$ cat config.mk
export PLATFORM = ihp-sg13g2
export DESIGN_NAME = multi_sync_filter
export DESIGN_NICKNAME = d
export VERILOG_FILES = /design/src/rtl/multi_sync_pkg.sv /design/src/rtl/sync_filter_chan.sv /design/src/rtl/multi_sync_filter.sv
export SDC_FILE = /design/constraint.sdc
export NUM_CORES = 1
export LEC_CHECK = 0
export BUFFER_PORTS_ARGS = -buffer_cell sg13g2_buf_2
export CORE_UTILIZATION = 55
export DETAILED_ROUTE_END_ITERATION = 12
export PLACE_DENSITY = 0.8
export SETUP_SLACK_MARGIN = 0.05
export SYNTH_ARGS = -nofsm -noshare
export SYNTH_HDL_FRONTEND = slang
export SYNTH_SLANG_ARGS = --single-unit
$ cat constraint.sdc
create_clock -name clk_100M -period 1.1 [get_ports clk_100M]
set_clock_uncertainty 0.2 [all_clocks]
set_input_delay 0.11 -clock clk_100M [delete_from_list [all_inputs] [get_ports clk_100M]]
set_output_delay 0.11 -clock clk_100M [all_outputs]
set_load 0.02 [all_outputs]
$ cat src/rtl/multi_sync_pkg.sv
// Shared limits and helpers for the multi-channel synchroniser/glitch filter.
// Latency: n/a (declarations only); backpressure: none.
package multi_sync_pkg;

  localparam int WIDTH_MIN    = 1;
  localparam int WIDTH_MAX    = 32;
  localparam int STAGES_MIN   = 2;
  localparam int STAGES_MAX   = 4;
  localparam int FILT_LEN_MIN = 1;
  localparam int FILT_LEN_MAX = 255;

  // Counter must hold values 0..FILT_LEN-1; sized with one value of headroom.
  function automatic int cnt_width(input int filt_len);
    return $clog2(filt_len + 1);
  endfunction

endpackage

$ cat src/rtl/sync_filter_chan.sv
// One channel: STAGES-deep synchroniser, agreement counter, registered level and pulses.
// Latency: STAGES+FILT_LEN edges from a stable input change; no backpressure (free-running).
module sync_filter_chan
  import multi_sync_pkg::*;
#(
  parameter int   STAGES   = 2,
  parameter int   FILT_LEN = 3,
  parameter logic INIT_BIT = 1'b0
) (
  input  logic clk_i,
  input  logic rst_i,
  input  logic sig_i,
  output logic sync_o,
  output logic rise_o,
  output logic fall_o,
  output logic glitch_o
);

  localparam int            CW       = cnt_width(FILT_LEN);
  localparam logic [CW-1:0] CNT_LAST = CW'(FILT_LEN - 1);

  logic [STAGES-1:0] chain_q;
  logic [CW-1:0]     cnt_q, cnt_d;
  logic              sync_q, sync_d;
  logic              rise_q, rise_d;
  logic              fall_q, fall_d;
  logic              glitch_q, glitch_d;
  logic              d;

  assign d = chain_q[STAGES-1];

  always_comb begin
    cnt_d    = cnt_q;
    sync_d   = sync_q;
    rise_d   = 1'b0;
    fall_d   = 1'b0;
    glitch_d = 1'b0;
    if (d == sync_q) begin
      cnt_d    = '0;
      glitch_d = (cnt_q != '0);
    end else if (cnt_q == CNT_LAST) begin
      // FILT_LEN-th consecutive disagreeing cycle: commit the new level.
      sync_d = d;
      cnt_d  = '0;
      rise_d = d;
      fall_d = ~d;
    end else begin
      cnt_d = cnt_q + 1'b1;
    end
  end

  always_ff @(posedge clk_i) begin
    if (rst_i) begin
      chain_q  <= {STAGES{INIT_BIT}};
      cnt_q    <= '0;
      sync_q   <= INIT_BIT;
      rise_q   <= 1'b0;
      fall_q   <= 1'b0;
      glitch_q <= 1'b0;
    end else begin
      chain_q  <= {chain_q[STAGES-2:0], sig_i};
      cnt_q    <= cnt_d;
      sync_q   <= sync_d;
      rise_q   <= rise_d;
      fall_q   <= fall_d;
      glitch_q <= glitch_d;
    end
  end

  assign sync_o   = sync_q;
  assign rise_o   = rise_q;
  assign fall_o   = fall_q;
  assign glitch_o = glitch_q;

endmodule

$ cat src/rtl/multi_sync_filter.sv
// WIDTH independent async inputs, each synchronised and glitch-filtered with edge/glitch pulses.
// Latency: STAGES+FILT_LEN edges; no backpressure, outputs are free-running registered levels/pulses.
module multi_sync_filter
  import multi_sync_pkg::*;
#(
  parameter int               WIDTH    = 4,
  parameter int               STAGES   = 2,
  parameter int               FILT_LEN = 3,
  parameter logic [WIDTH-1:0] INIT     = '0
) (
  input  logic             clk_100M,
  input  logic             rst,
  input  logic [WIDTH-1:0] sig,
  output logic [WIDTH-1:0] sig_sync,
  output logic [WIDTH-1:0] rise,
  output logic [WIDTH-1:0] fall,
  output logic [WIDTH-1:0] glitch
);

  if (WIDTH < WIDTH_MIN || WIDTH > WIDTH_MAX) begin : g_bad_width
    $fatal(1, "multi_sync_filter: WIDTH out of range");
  end
  if (STAGES < STAGES_MIN || STAGES > STAGES_MAX) begin : g_bad_stages
    $fatal(1, "multi_sync_filter: STAGES out of range");
  end
  if (FILT_LEN < FILT_LEN_MIN || FILT_LEN > FILT_LEN_MAX) begin : g_bad_filt
    $fatal(1, "multi_sync_filter: FILT_LEN out of range");
  end

  for (genvar i = 0; i < WIDTH; i++) begin : g_chan
    sync_filter_chan #(
      .STAGES   (STAGES),
      .FILT_LEN (FILT_LEN),
      .INIT_BIT (INIT[i])
    ) u_chan (
      .clk_i    (clk_100M),
      .rst_i    (rst),
      .sig_i    (sig[i]),
      .sync_o   (sig_sync[i]),
      .rise_o   (rise[i]),
      .fall_o   (fall[i]),
      .glitch_o (glitch[i])
    );
  end

endmodule

==> qor.yml, run 1 <==
status: "finished clean"
min_path_cells: 3
slew_viol_final: 0
track_usage_pct: 5.11
worst_pin_slew_ns: 0.166
setup_viol: 0
ff2ff_path_depth: 2
wl_per_cell_um: 19.0
slew-limit-headroom_pct: 93.4
final_nets: 189
pin_count: 22
place_hpwl_um: 2430
grt_pass1_vias: 911
min-delay-start: "rst"
hp-class: "in -> reg"
ant_nets: 0
h-tree-depth: 3
cts.sinks: 32
start_util_pct: 58.1
final_cell_area_um2: 3080
syn_area_um2: 2490
worst_skew_pair.late_latency_ns: 0.23
cp_data_required_time_ns: 1.02
coreArea_um2: 4290
seq_area_frac_synth_pct: 62.9
syn_area_per_cell_um2: 20.4
die-area_um2: 10500
timing.rr.start: "g_chan[1].u_chan.chain_q[0]$_SDFF_PP0_"
cts-root-buf: "buf_2"
seqCellArea_um2: 1570
drcViolationCount: 0
utilization_pct: 71.7
rsz0062_at_grt: "no"
layout_min_cycle_time_ns: 1.05
vias: 867
drv_fanout: 0
p_per_area_nw_per_um2: 680
area.growth.synth_to_final_pct: 23.4
tap_cells: 0
grt_pass1_wl_um: 5540
dpl_cell_area_um2: 2760
worstReg2RegEnd: "g_chan[1].u_chan.chain_q[1]$_SDFF_PP0_"
fmax_mhz: 957
die_x_um: 102
synth_cell_types: 19
multiInputGateArea_um2: 706
row_count: 17
drtPass1Iterations: 4
path_max_fanout: 1
tritoncts: "built"
fin_crit_sh_pct: 95.0
overflow: 0
place.gp.congestion: 0.470
cts_buffer_depth: 2
die_h_um: 102
via_per_inst: 4.79
port_buffers: 21
tns_ns: 0
arrival_ns: 0.96
cts_buffers: 9
grt_start_max_net_pins: 9
p_leak_uw: 0.0928
wl_um: 3440
syn_inst: 122
cts_setup_buffers: 0
num-fill-cells: 196
startpoint_type: "primary input"
antenna_cells: 0
endpoint_kind: "flop"
hold_ws_ns: 0.0229
drt-initial-drc-count: 48
reg2reg_slack_ns: 0.17
drive_above_1_share_pct: 20.4
hold_path_end: "g_chan[3].u_chan.chain_q[1]$_SDFF_PP0_"
drv_cap: 0
hold_viol: 0
ys_seq_elements: 32
yosysWarnings: 1
antenna_found_initial: 0
crit_type: "in -> reg"
vdd_drop_max_uv: 5260
cts.clk_slew.worst_paths_ns: 0.05
==> flip-flops by register name (all words and copies together) (netlist names) <==
signal / flops
g_chan.u_chan.chain_q: 8
g_chan.u_chan.rise_o: 4
g_chan.u_chan.glitch_o: 4
g_chan.u_chan.sync_o: 4
g_chan.u_chan.cnt_q: 8
g_chan.u_chan.fall_o: 4
==> cell usage in the layout (no fill, tap or decap) <==
| cell type | netlist | layout |
|---|---|---|
| and2_1 | 3 | 3 |
| and3_1 | 1 | 1 |
| and4_1 | 3 | 3 |
| buf_1 | 16 | 3 |
| buf_2 | 0 | 31 |
| buf_8 | 3 | 1 |
| dfrbpq_1 | 32 | 32 |
| dlygate4sd2_1 | 0 | 1 |
| dlygate4sd3_1 | 0 | 12 |
| inv_1 | 6 | 6 |
| mux2_1 | 4 | 4 |
| nand2b_1 | 8 | 8 |
| nor2_1 | 3 | 3 |
| nor2b_1 | 20 | 20 |
| nor3_1 | 3 | 3 |
| nor3_2 | 3 | 3 |
| nor4_1 | 10 | 8 |
| nor4_2 | 0 | 2 |
| or2_1 | 1 | 1 |
| tiehi | 1 | 32 |
| xnor2_1 | 1 | 1 |
| xor2_1 | 3 | 3 |
==> worst max-delay path by stage <==
stage / startpoint / cells after the start / to / slack, ns
6_report: sig[0] / 4 / g_chan[0].u_chan.chain_q[0]$_SDFF_PP0_ / 0.05
2_1_floorplan: g_chan[0].u_chan.sync_o$_SDFFE_PP0P_ / 2 / g_chan[0].u_chan.cnt_q[1]$_SDFF_PP0_ / 0.28
5_1_grt: sig[0] / 4 / g_chan[0].u_chan.chain_q[0]$_SDFF_PP0_ / 0.06
4_1_cts: sig[0] / 4 / g_chan[0].u_chan.chain_q[0]$_SDFF_PP0_ / 0.06
3_3_place_gp: rst / 4 / g_chan[1].u_chan.rise_o$_SDFF_PP0_ / 0.22
3_5_place_dp: rst / 4 / g_chan[1].u_chan.fall_o$_SDFF_PP0_ / 0.15
==> stage by stage <==
step,worst slack (ns),instances,total power [µW]
2_1_floorplan,0.280,153,1670
3_3_place_gp,0.220,159,1680
3_5_place_dp,0.154,159,1680
4_1_cts,0.0637,181,2100
5_1_grt,0.0614,181,2160
6_report,0.0548,181,2090
==> final cells by class <==
class                           instances  share of cell area [%]
Sequential cell                        32                    51.0
Tie cell                               32                    7.55
Timing Repair Buffer                   39                    14.8
Multi-Input combinational cell         63                    22.9
Inverter                                6                    1.06
Clock buffer                            9                    2.65
==> metal layers <==
metal   vias to the layer above  routed length (µm)  share of wire (%)  global-route usage [%]
Metal3                        4                1290                 38                    7.23
Metal5                        -                   0                  0                       0
Metal1                      497                   -                  -                       -
Metal4                        0                   8               0.23                       0
Metal2                      366                2140                 62                    14.2
==> critical path, stage by stage <==
cell	delay, ns
dlygate4sd3_1	0.36
buf_2	0.07
nor2b_1	0.06
dlygate4sd3_1	0.37
==> power by group <==
group | internal, µW | switching (µW)
Combinational | 52.2 | 40.2
Sequential | 1590 | 8.67
Clock | 160 | 243
Total | 1800 | 292
==> synth_stat cells <==
| cell type | n | area (µm²) |
|---|---|---|
| nor3_2 | 3 | 49.0 |
| inv_1 | 6 | 32.7 |
| xor2_1 | 3 | 43.5 |
| mux2_1 | 4 | 72.6 |
| xnor2_1 | 1 | 14.5 |
| or2_1 | 1 | 9.07 |
| dfrbpq_1 | 32 | 1570 |
| nand2b_1 | 8 | 72.6 |
| and4_1 | 3 | 43.5 |
| buf_1 | 16 | 116 |
| nor2_1 | 3 | 21.8 |
| and2_1 | 3 | 27.2 |
| nor2b_1 | 20 | 181 |
| nor4_1 | 10 | 109 |
| buf_4 | 1 | 14.5 |
| tiehi | 1 | 7.26 |
| nor3_1 | 3 | 27.2 |
| buf_8 | 3 | 70.8 |
| and3_1 | 1 | 12.7 |
==> logic make-up after synthesis <==
| group | Yosys count | synth area share (%) |
|---|---|---|
| other | 1 | 0.291 |
| and+or+nand+nor | 55 | 22.2 |
| DFF | 32 | 62.9 |
| buffers and inverters | 26 | 9.39 |
| muxes | 4 | 2.91 |
| xor gates and xnor gates | 4 | 2.33 |
==> what timing repair did <==
item / 4_1_cts / 5_1_grt
hold buffers: 13 / 0
setup endpoints to repair: 0 / 3
resized for setup: 0 / 3
hold endpoints to repair: 17 / 0
No activity file was read; power rests on OpenSTA's default activity.
==> inputs of run 2 (changes only) <==
- CELL_PAD_IN_SITES_DETAIL_PLACEMENT: default -> 0
- CELL_PAD_IN_SITES_GLOBAL_PLACEMENT: default -> 2
- CORE_UTILIZATION: 55 -> 39
- PLACE_DENSITY: 0.8 -> default
- PLACE_DENSITY_LB_ADDON: default -> 0.1
==> run 2 against run 1 <==
  * Sequential power about the same
  * Flip-flop and latch count is the same
  * Clock power grew 36%
  * Global-route usage fell by 1.3 points
  * Routed wire length decreased by 13%
  * Via count fell by 8.2%
  * Hold slack better by 0.033 ns
  * Critical path type unchanged
  * Largest cell class unchanged
  * Highest routed layer unchanged
==> qor.yml, run 2 (synthesis results as in run 1) <==
status: "finished clean"
p_leak_uw: 0.203  # +120%
hold_viol: 0  # unchanged
drv_cap: 0  # unchanged
hold_ws_ns: 0.0555  # +0.0326 ns
setup_viol: 0  # unchanged
drcViolationCount: 0  # unchanged
h-tree-depth: 3  # unchanged
min-delay-start: "g_chan[1].u_chan.chain_q[0]$_SDFF_PP0_"
rsz0062_at_grt: "no"
crit_path_cell_trace: "dlygate4sd3_1, buf_2, buf_1, nor3_2, and2_1"
via_per_inst: 4.57  # -4.5%
hp-class: "reg -> reg"
fmax_mhz: 983  # +2.8%
switchingPower_uw: 296  # +1.4%
area.growth.synth_to_final_pct: 18.9
coreArea_um2: 6020  # +40%
endpoint_kind: "flop"
die_x_um: 115  # +12%
swShare_pct: 13.3  # -0.64 points
fin_crit_sh_pct: 92.5  # -2.6 points
cp_data_required_time_ns: 1.00  # -0.02 ns
die_h_um: 115  # +12%
grt_pass1_wl_um: 5070  # -8.6%
reg_top3: "g_chan.u_chan.chain_q (8), g_chan.u_chan.cnt_q (8)"
slew-limit-headroom_pct: 94.1  # +0.67 points
critical_path.slowest_cell: "dlygate4sd3_1"
pwr-share-seq_pct: 72.0  # -4.3 points
grt_pass1_vias: 859  # -5.7%
drt-initial-drc-count: 23  # -52%
max_stage_delay_ns: 0.37  # about the same
pin_count: 22  # unchanged
cts_buffer_depth: 2  # unchanged
startpoint_type: "primary input"
arrival_ns: 0.92  # -0.04 ns
final_nets: 182  # -3.7%
cts.sinks: 32  # unchanged
antenna_cells: 0  # unchanged
path_max_fanout: 8  # +7
cts-root-buf: "buf_4"
die-area_um2: 13200  # +26%
worst_skew_pair.late_latency_ns: 0.22  # about the same
layout_min_cycle_time_ns: 1.02  # -0.0281 ns
antenna_found_initial: 0  # unchanged
wl_per_cell_um: 17.1  # -9.8%
worst_pin_slew_ns: 0.149  # -0.0169 ns
cp-startpoint: "rst"
overflow: 0  # unchanged
place_hpwl_um: 2180  # -9.9%
vdd_drop_max_uv: 4710  # -10%
ant_nets: 0  # unchanged
wl_um: 2980  # -13%
combPwrFrac_pct: 3.2  # -1.2 points
place.gp.congestion: 0.467  # -0.74%
p_per_area_nw_per_um2: 750  # +10%
cts_buffers: 9  # unchanged
timing.rr.start: "g_chan[1].u_chan.sync_o$_SDFFE_PP0P_"
grt_start_max_net_pins: 9  # unchanged
tritoncts: "built"
cts.clk_slew.worst_paths_ns: 0.04  # about the same
mostFrequentLayoutCells: "dfrbpq_1 (32), tiehi (32), buf_2 (22), nor2b_1 (20), nor4_1 (10)"
tap_cells: 0  # unchanged
vias: 796  # -8.2%
drtPass1Iterations: 4  # unchanged
p_clk_share_pct: 24.7  # +5.4 points
slew_viol_final: 0  # unchanged
drive_above_1_share_pct: 19.5  # -0.90 points
crit_type: "in -> reg"
start_util_pct: 41.4  # -17 points
drv_fanout: 0  # unchanged
tns_ns: 0  # unchanged
row_count: 20  # +3
p_int_uw: 1930  # +7.1%
track_usage_pct: 3.79  # -1.3 points
port_buffers: 21  # unchanged
## run 2: critical path, delay by kind of cell
kind,cells,cell delay [ns]
buffers and inverters,3,0.63
and+or+nand+nor,2,0.19
## run 2: layer usage
| metal | up-vias | part of all wire (%) | track usage, % | routed length [µm] |
|---|---|---|---|---|
| Metal4 | 0 | 0.81 | 0 | 24 |
| Metal1 | 485 | - | - | - |
| Metal5 | - | 0 | 0 | 0 |
| Metal3 | 6 | 40 | 5.40 | 1200 |
| Metal2 | 305 | 59 | 10.4 | 1760 |
## run 2: path summary, 6_finish.rpt
path | end | slack (ns) | cells after the start
worst max-delay path | g_chan[0].u_chan.cnt_q[0]$_SDFF_PP0_ | 0.08 | 5
worst min register to register | g_chan[1].u_chan.chain_q[1]$_SDFF_PP0_ | 0.06 | 1
worst min-delay path | g_chan[1].u_chan.chain_q[1]$_SDFF_PP0_ | 0.06 | 1
worst max register to register | g_chan[1].u_chan.cnt_q[1]$_SDFF_PP0_ | 0.20 | 2
## run 2: power groups by stage
stage	clock (µW)	sequential, µW	combinational [µW]
2_1_floorplan	0	1620	56.1
3_3_place_gp	0	1620	59.3
3_5_place_dp	0	1620	59.4
4_1_cts	579	1600	70.3
5_1_grt	625	1600	80.8
6_report	550	1600	71.3
## run 2: final cells by class
type	count	area, µm²
clock buffers	9	131
fillers	357	3060
inverters	6	32.7
multi-input cells	63	684
flip-flops and latches	32	1570
tie cells	32	232
repair buffers	32	318
## run 2: through the flow
step | total power [µW] | setup WS (ns) | util [%] | instances | instance area [µm²]
2_1_floorplan | 1670 | 0.280 | - | 153 | 2720
3_3_place_gp | 1680 | 0.209 | 45.7 | 160 | 2750
3_5_place_dp | 1680 | 0.206 | 45.7 | 160 | 2750
4_1_cts | 2250 | 0.0756 | 49.2 | 174 | 2960
5_1_grt | 2310 | 0.0631 | 49.2 | 174 | 2960
6_report | 2220 | 0.0828 | 49.2 | 174 | 2960
## run 2: timing repair
action | in CTS | in global routing
hold buffers | 5 | 0
setup endpoints to repair | 0 | 1
gates resized for setup | 0 | 1
hold endpoints to repair | 7 | 0
setup buffers | 0 | 0
==> inputs of run 3 (changes only) <==
- REMOVE_ABC_BUFFERS: default -> 1
==> run 3 against run 2 <==
  * The run now ends with negative hold slack unresolved
  * Clock power hardly changed
  * Design area is 0.49% higher
  * Combinational power is 4.1% higher
  * Routed wire length is 7.5% higher
  * Sequential power hardly changed
  * First-iteration DRC count is 26% lower
  * Fmax is 3.9% higher
  * Critical endpoint is now g_chan[0].u_chan.sync_o$_SDFFE_PP0P_
  * Largest power group unchanged
==> qor.yml, run 3 (synthesis results as in run 1) <==
status: "finished with violations"
violations: "negative hold slack"
tap_cells: 0  # unchanged
critical_path.slowest_cell: "dlygate4sd3_1"
p_int_uw: 1930  # about the same
port_buffers: 21  # unchanged
cp_data_required_time_ns: 1.00  # about the same
combPwrFrac_pct: 3.3  # about the same
die_h_um: 115  # unchanged
vias: 829  # +4.1%
seqCellArea_um2: 1570  # unchanged
hold_viol: 7  # +7
die_x_um: 115  # unchanged
place_hpwl_um: 2280  # +4.2%
placed_cells: 160  # unchanged
final_cell_area_um2: 2980  # +0.49%
rsz0062_at_grt: "no"
stdcell_count: 175  # +0.57%
grt_pass1_wl_um: 5130  # +1.1%
setup_viol: 0  # unchanged
via_per_inst: 4.74  # +3.6%
vdd_drop_max_uv: 3660  # -22%
drv_cap: 0  # unchanged
grt_pass1_vias: 904  # +5.2%
ant_nets: 0  # unchanged
row_count: 20  # unchanged
drcViolationCount: 0  # unchanged
coreArea_um2: 6020  # unchanged
overflow: 0  # unchanged
p_leak_uw: 0.200  # -1.0%
h-tree-depth: 3  # unchanged
num-fill-cells: 362  # +1.4%
pin_count: 22  # unchanged
cts.sinks: 32  # unchanged
cts-root-buf: "buf_4"
drive_above_1_share_pct: 18.9  # -0.68 points
cts_buffer_depth: 2  # unchanged
worst_skew_pair.late_latency_ns: 0.21  # about the same
antenna_found_initial: 0  # unchanged
startpoint_type: "primary input"
slew-limit-headroom_pct: 93.5  # -0.52 points
worst_pin_slew_ns: 0.162  # +0.0130 ns
swShare_pct: 13.4  # +0.11 points
fmax_mhz: 1020  # +3.9%
endpoint_kind: "flop"
slew_viol_final: 0  # unchanged
wl_per_cell_um: 18.3  # +6.9%
layout_min_cycle_time_ns: 0.979  # -0.0379 ns
grt_start_max_net_pins: 9  # unchanged
place.gp.congestion: 0.453  # -2.9%
path_buf_inv: 3  # unchanged
max_stage_delay_ns: 0.41  # +0.04 ns
crit_path_cell_trace: "buf_2, dlygate4sd3_1, buf_1, nor2b_1, mux2_1"
multiInputGateArea_um2: 684  # unchanged
die-area_um2: 13200  # unchanged
mostFrequentLayoutCells: "dfrbpq_1 (32), tiehi (32), buf_2 (21), nor2b_1 (20), nor4_1 (10)"
cp_top_family: "buffers and inverters"
crit_type: "in -> reg"
tritoncts: "built"
final_nets: 183  # +0.55%
dpl_cell_area_um2: 2750  # unchanged
tns_ns: 0  # unchanged
p_clk_share_pct: 24.8  # about the same
reg_top3: "g_chan.u_chan.chain_q (8), g_chan.u_chan.cnt_q (8)"
cts_buffers: 9  # unchanged
drv_fanout: 0  # unchanged
cts.clk_slew.worst_paths_ns: 0.04  # about the same
hp-class: "in -> reg"
drt-initial-drc-count: 17  # -26%
area.growth.synth_to_final_pct: 19.5
path_max_fanout: 6  # -2
utilization_pct: 49.5  # +0.24 points
track_usage_pct: 3.79  # unchanged
drtPass1Iterations: 4  # unchanged
arrival_ns: 0.88  # -0.04 ns
start_util_pct: 41.4  # unchanged
switchingPower_uw: 299  # +1.1%
hold_ws_ns: -0.0136  # -0.0691 ns
cts_setup_buffers: 0  # unchanged
pwr-share-seq_pct: 71.9  # about the same
fin_crit_sh_pct: 89.0  # -3.4 points
p_per_area_nw_per_um2: 748  # -0.28%
antenna_cells: 0  # unchanged
wl_um: 3200  # +7.5%
[run 3: cell type report]
class	count	area share, %
Inverter	6	1.10
Timing Repair Buffer	33	11.1
Multi-Input combinational cell	63	23.0
Tie cell	32	7.80
Clock buffer	9	4.38
Sequential cell	32	52.6
[run 3: power groups by stage]
stage	sequential [µW]	combinational (µW)	clock, µW
finish	1600	74.2	552
global route	1600	83.5	630
CTS	1600	74.0	583
detailed placement	1620	60.7	0
global placement	1620	59.1	0
floorplan	1620	33.5	0
[run 3: what timing repair did]
| action | in CTS | in global routing |
|---|---|---|
| hold buffers | 6 | 0 |
| gates resized for setup | 0 | 0 |
| hold endpoints to repair | 6 | 0 |
[run 3: path summary, 6_finish.rpt]
| kind | startpoint | end | slack, ns | depth (start not counted) |
|---|---|---|---|---|
| hold reg to reg | g_chan[3].u_chan.chain_q[0]$_SDFF_PP0_ | g_chan[3].u_chan.chain_q[1]$_SDFF_PP0_ | 0.06 | 1 |
| setup reg to reg | g_chan[0].u_chan.sync_o$_SDFFE_PP0P_ | g_chan[0].u_chan.cnt_q[1]$_SDFF_PP0_ | 0.20 | 2 |
| setup / recovery | rst | g_chan[0].u_chan.sync_o$_SDFFE_PP0P_ | 0.12 | 5 |
| hold / removal | rst | g_chan[2].u_chan.glitch_o$_SDFF_PP0_ | -0.01 | 3 |
[run 3: per-stage QoR]
stage	total power, µW	setup WS [ns]
final	2230	0.121
after global routing	2320	0.0567
after CTS	2260	0.107
after detailed placement	1680	0.194
after global placement	1680	0.202
after floorplan	1650	0.203
[run 3: metal layers]
layer   vias up  global-route usage [%]  wire, µm
Metal2      339                    9.60      1850
Metal5        -                       0         0
Metal4        0                       0        16
Metal1      486                       -         -
Metal3        4                    5.99      1330
[run 3: worst min-delay path: cells and delay by family]
| kind | cells | cell delay, ns |
|---|---|---|
| and+or+nand+nor | 1 | 0.09 |
| buffers and inverters | 2 | 0.16 |
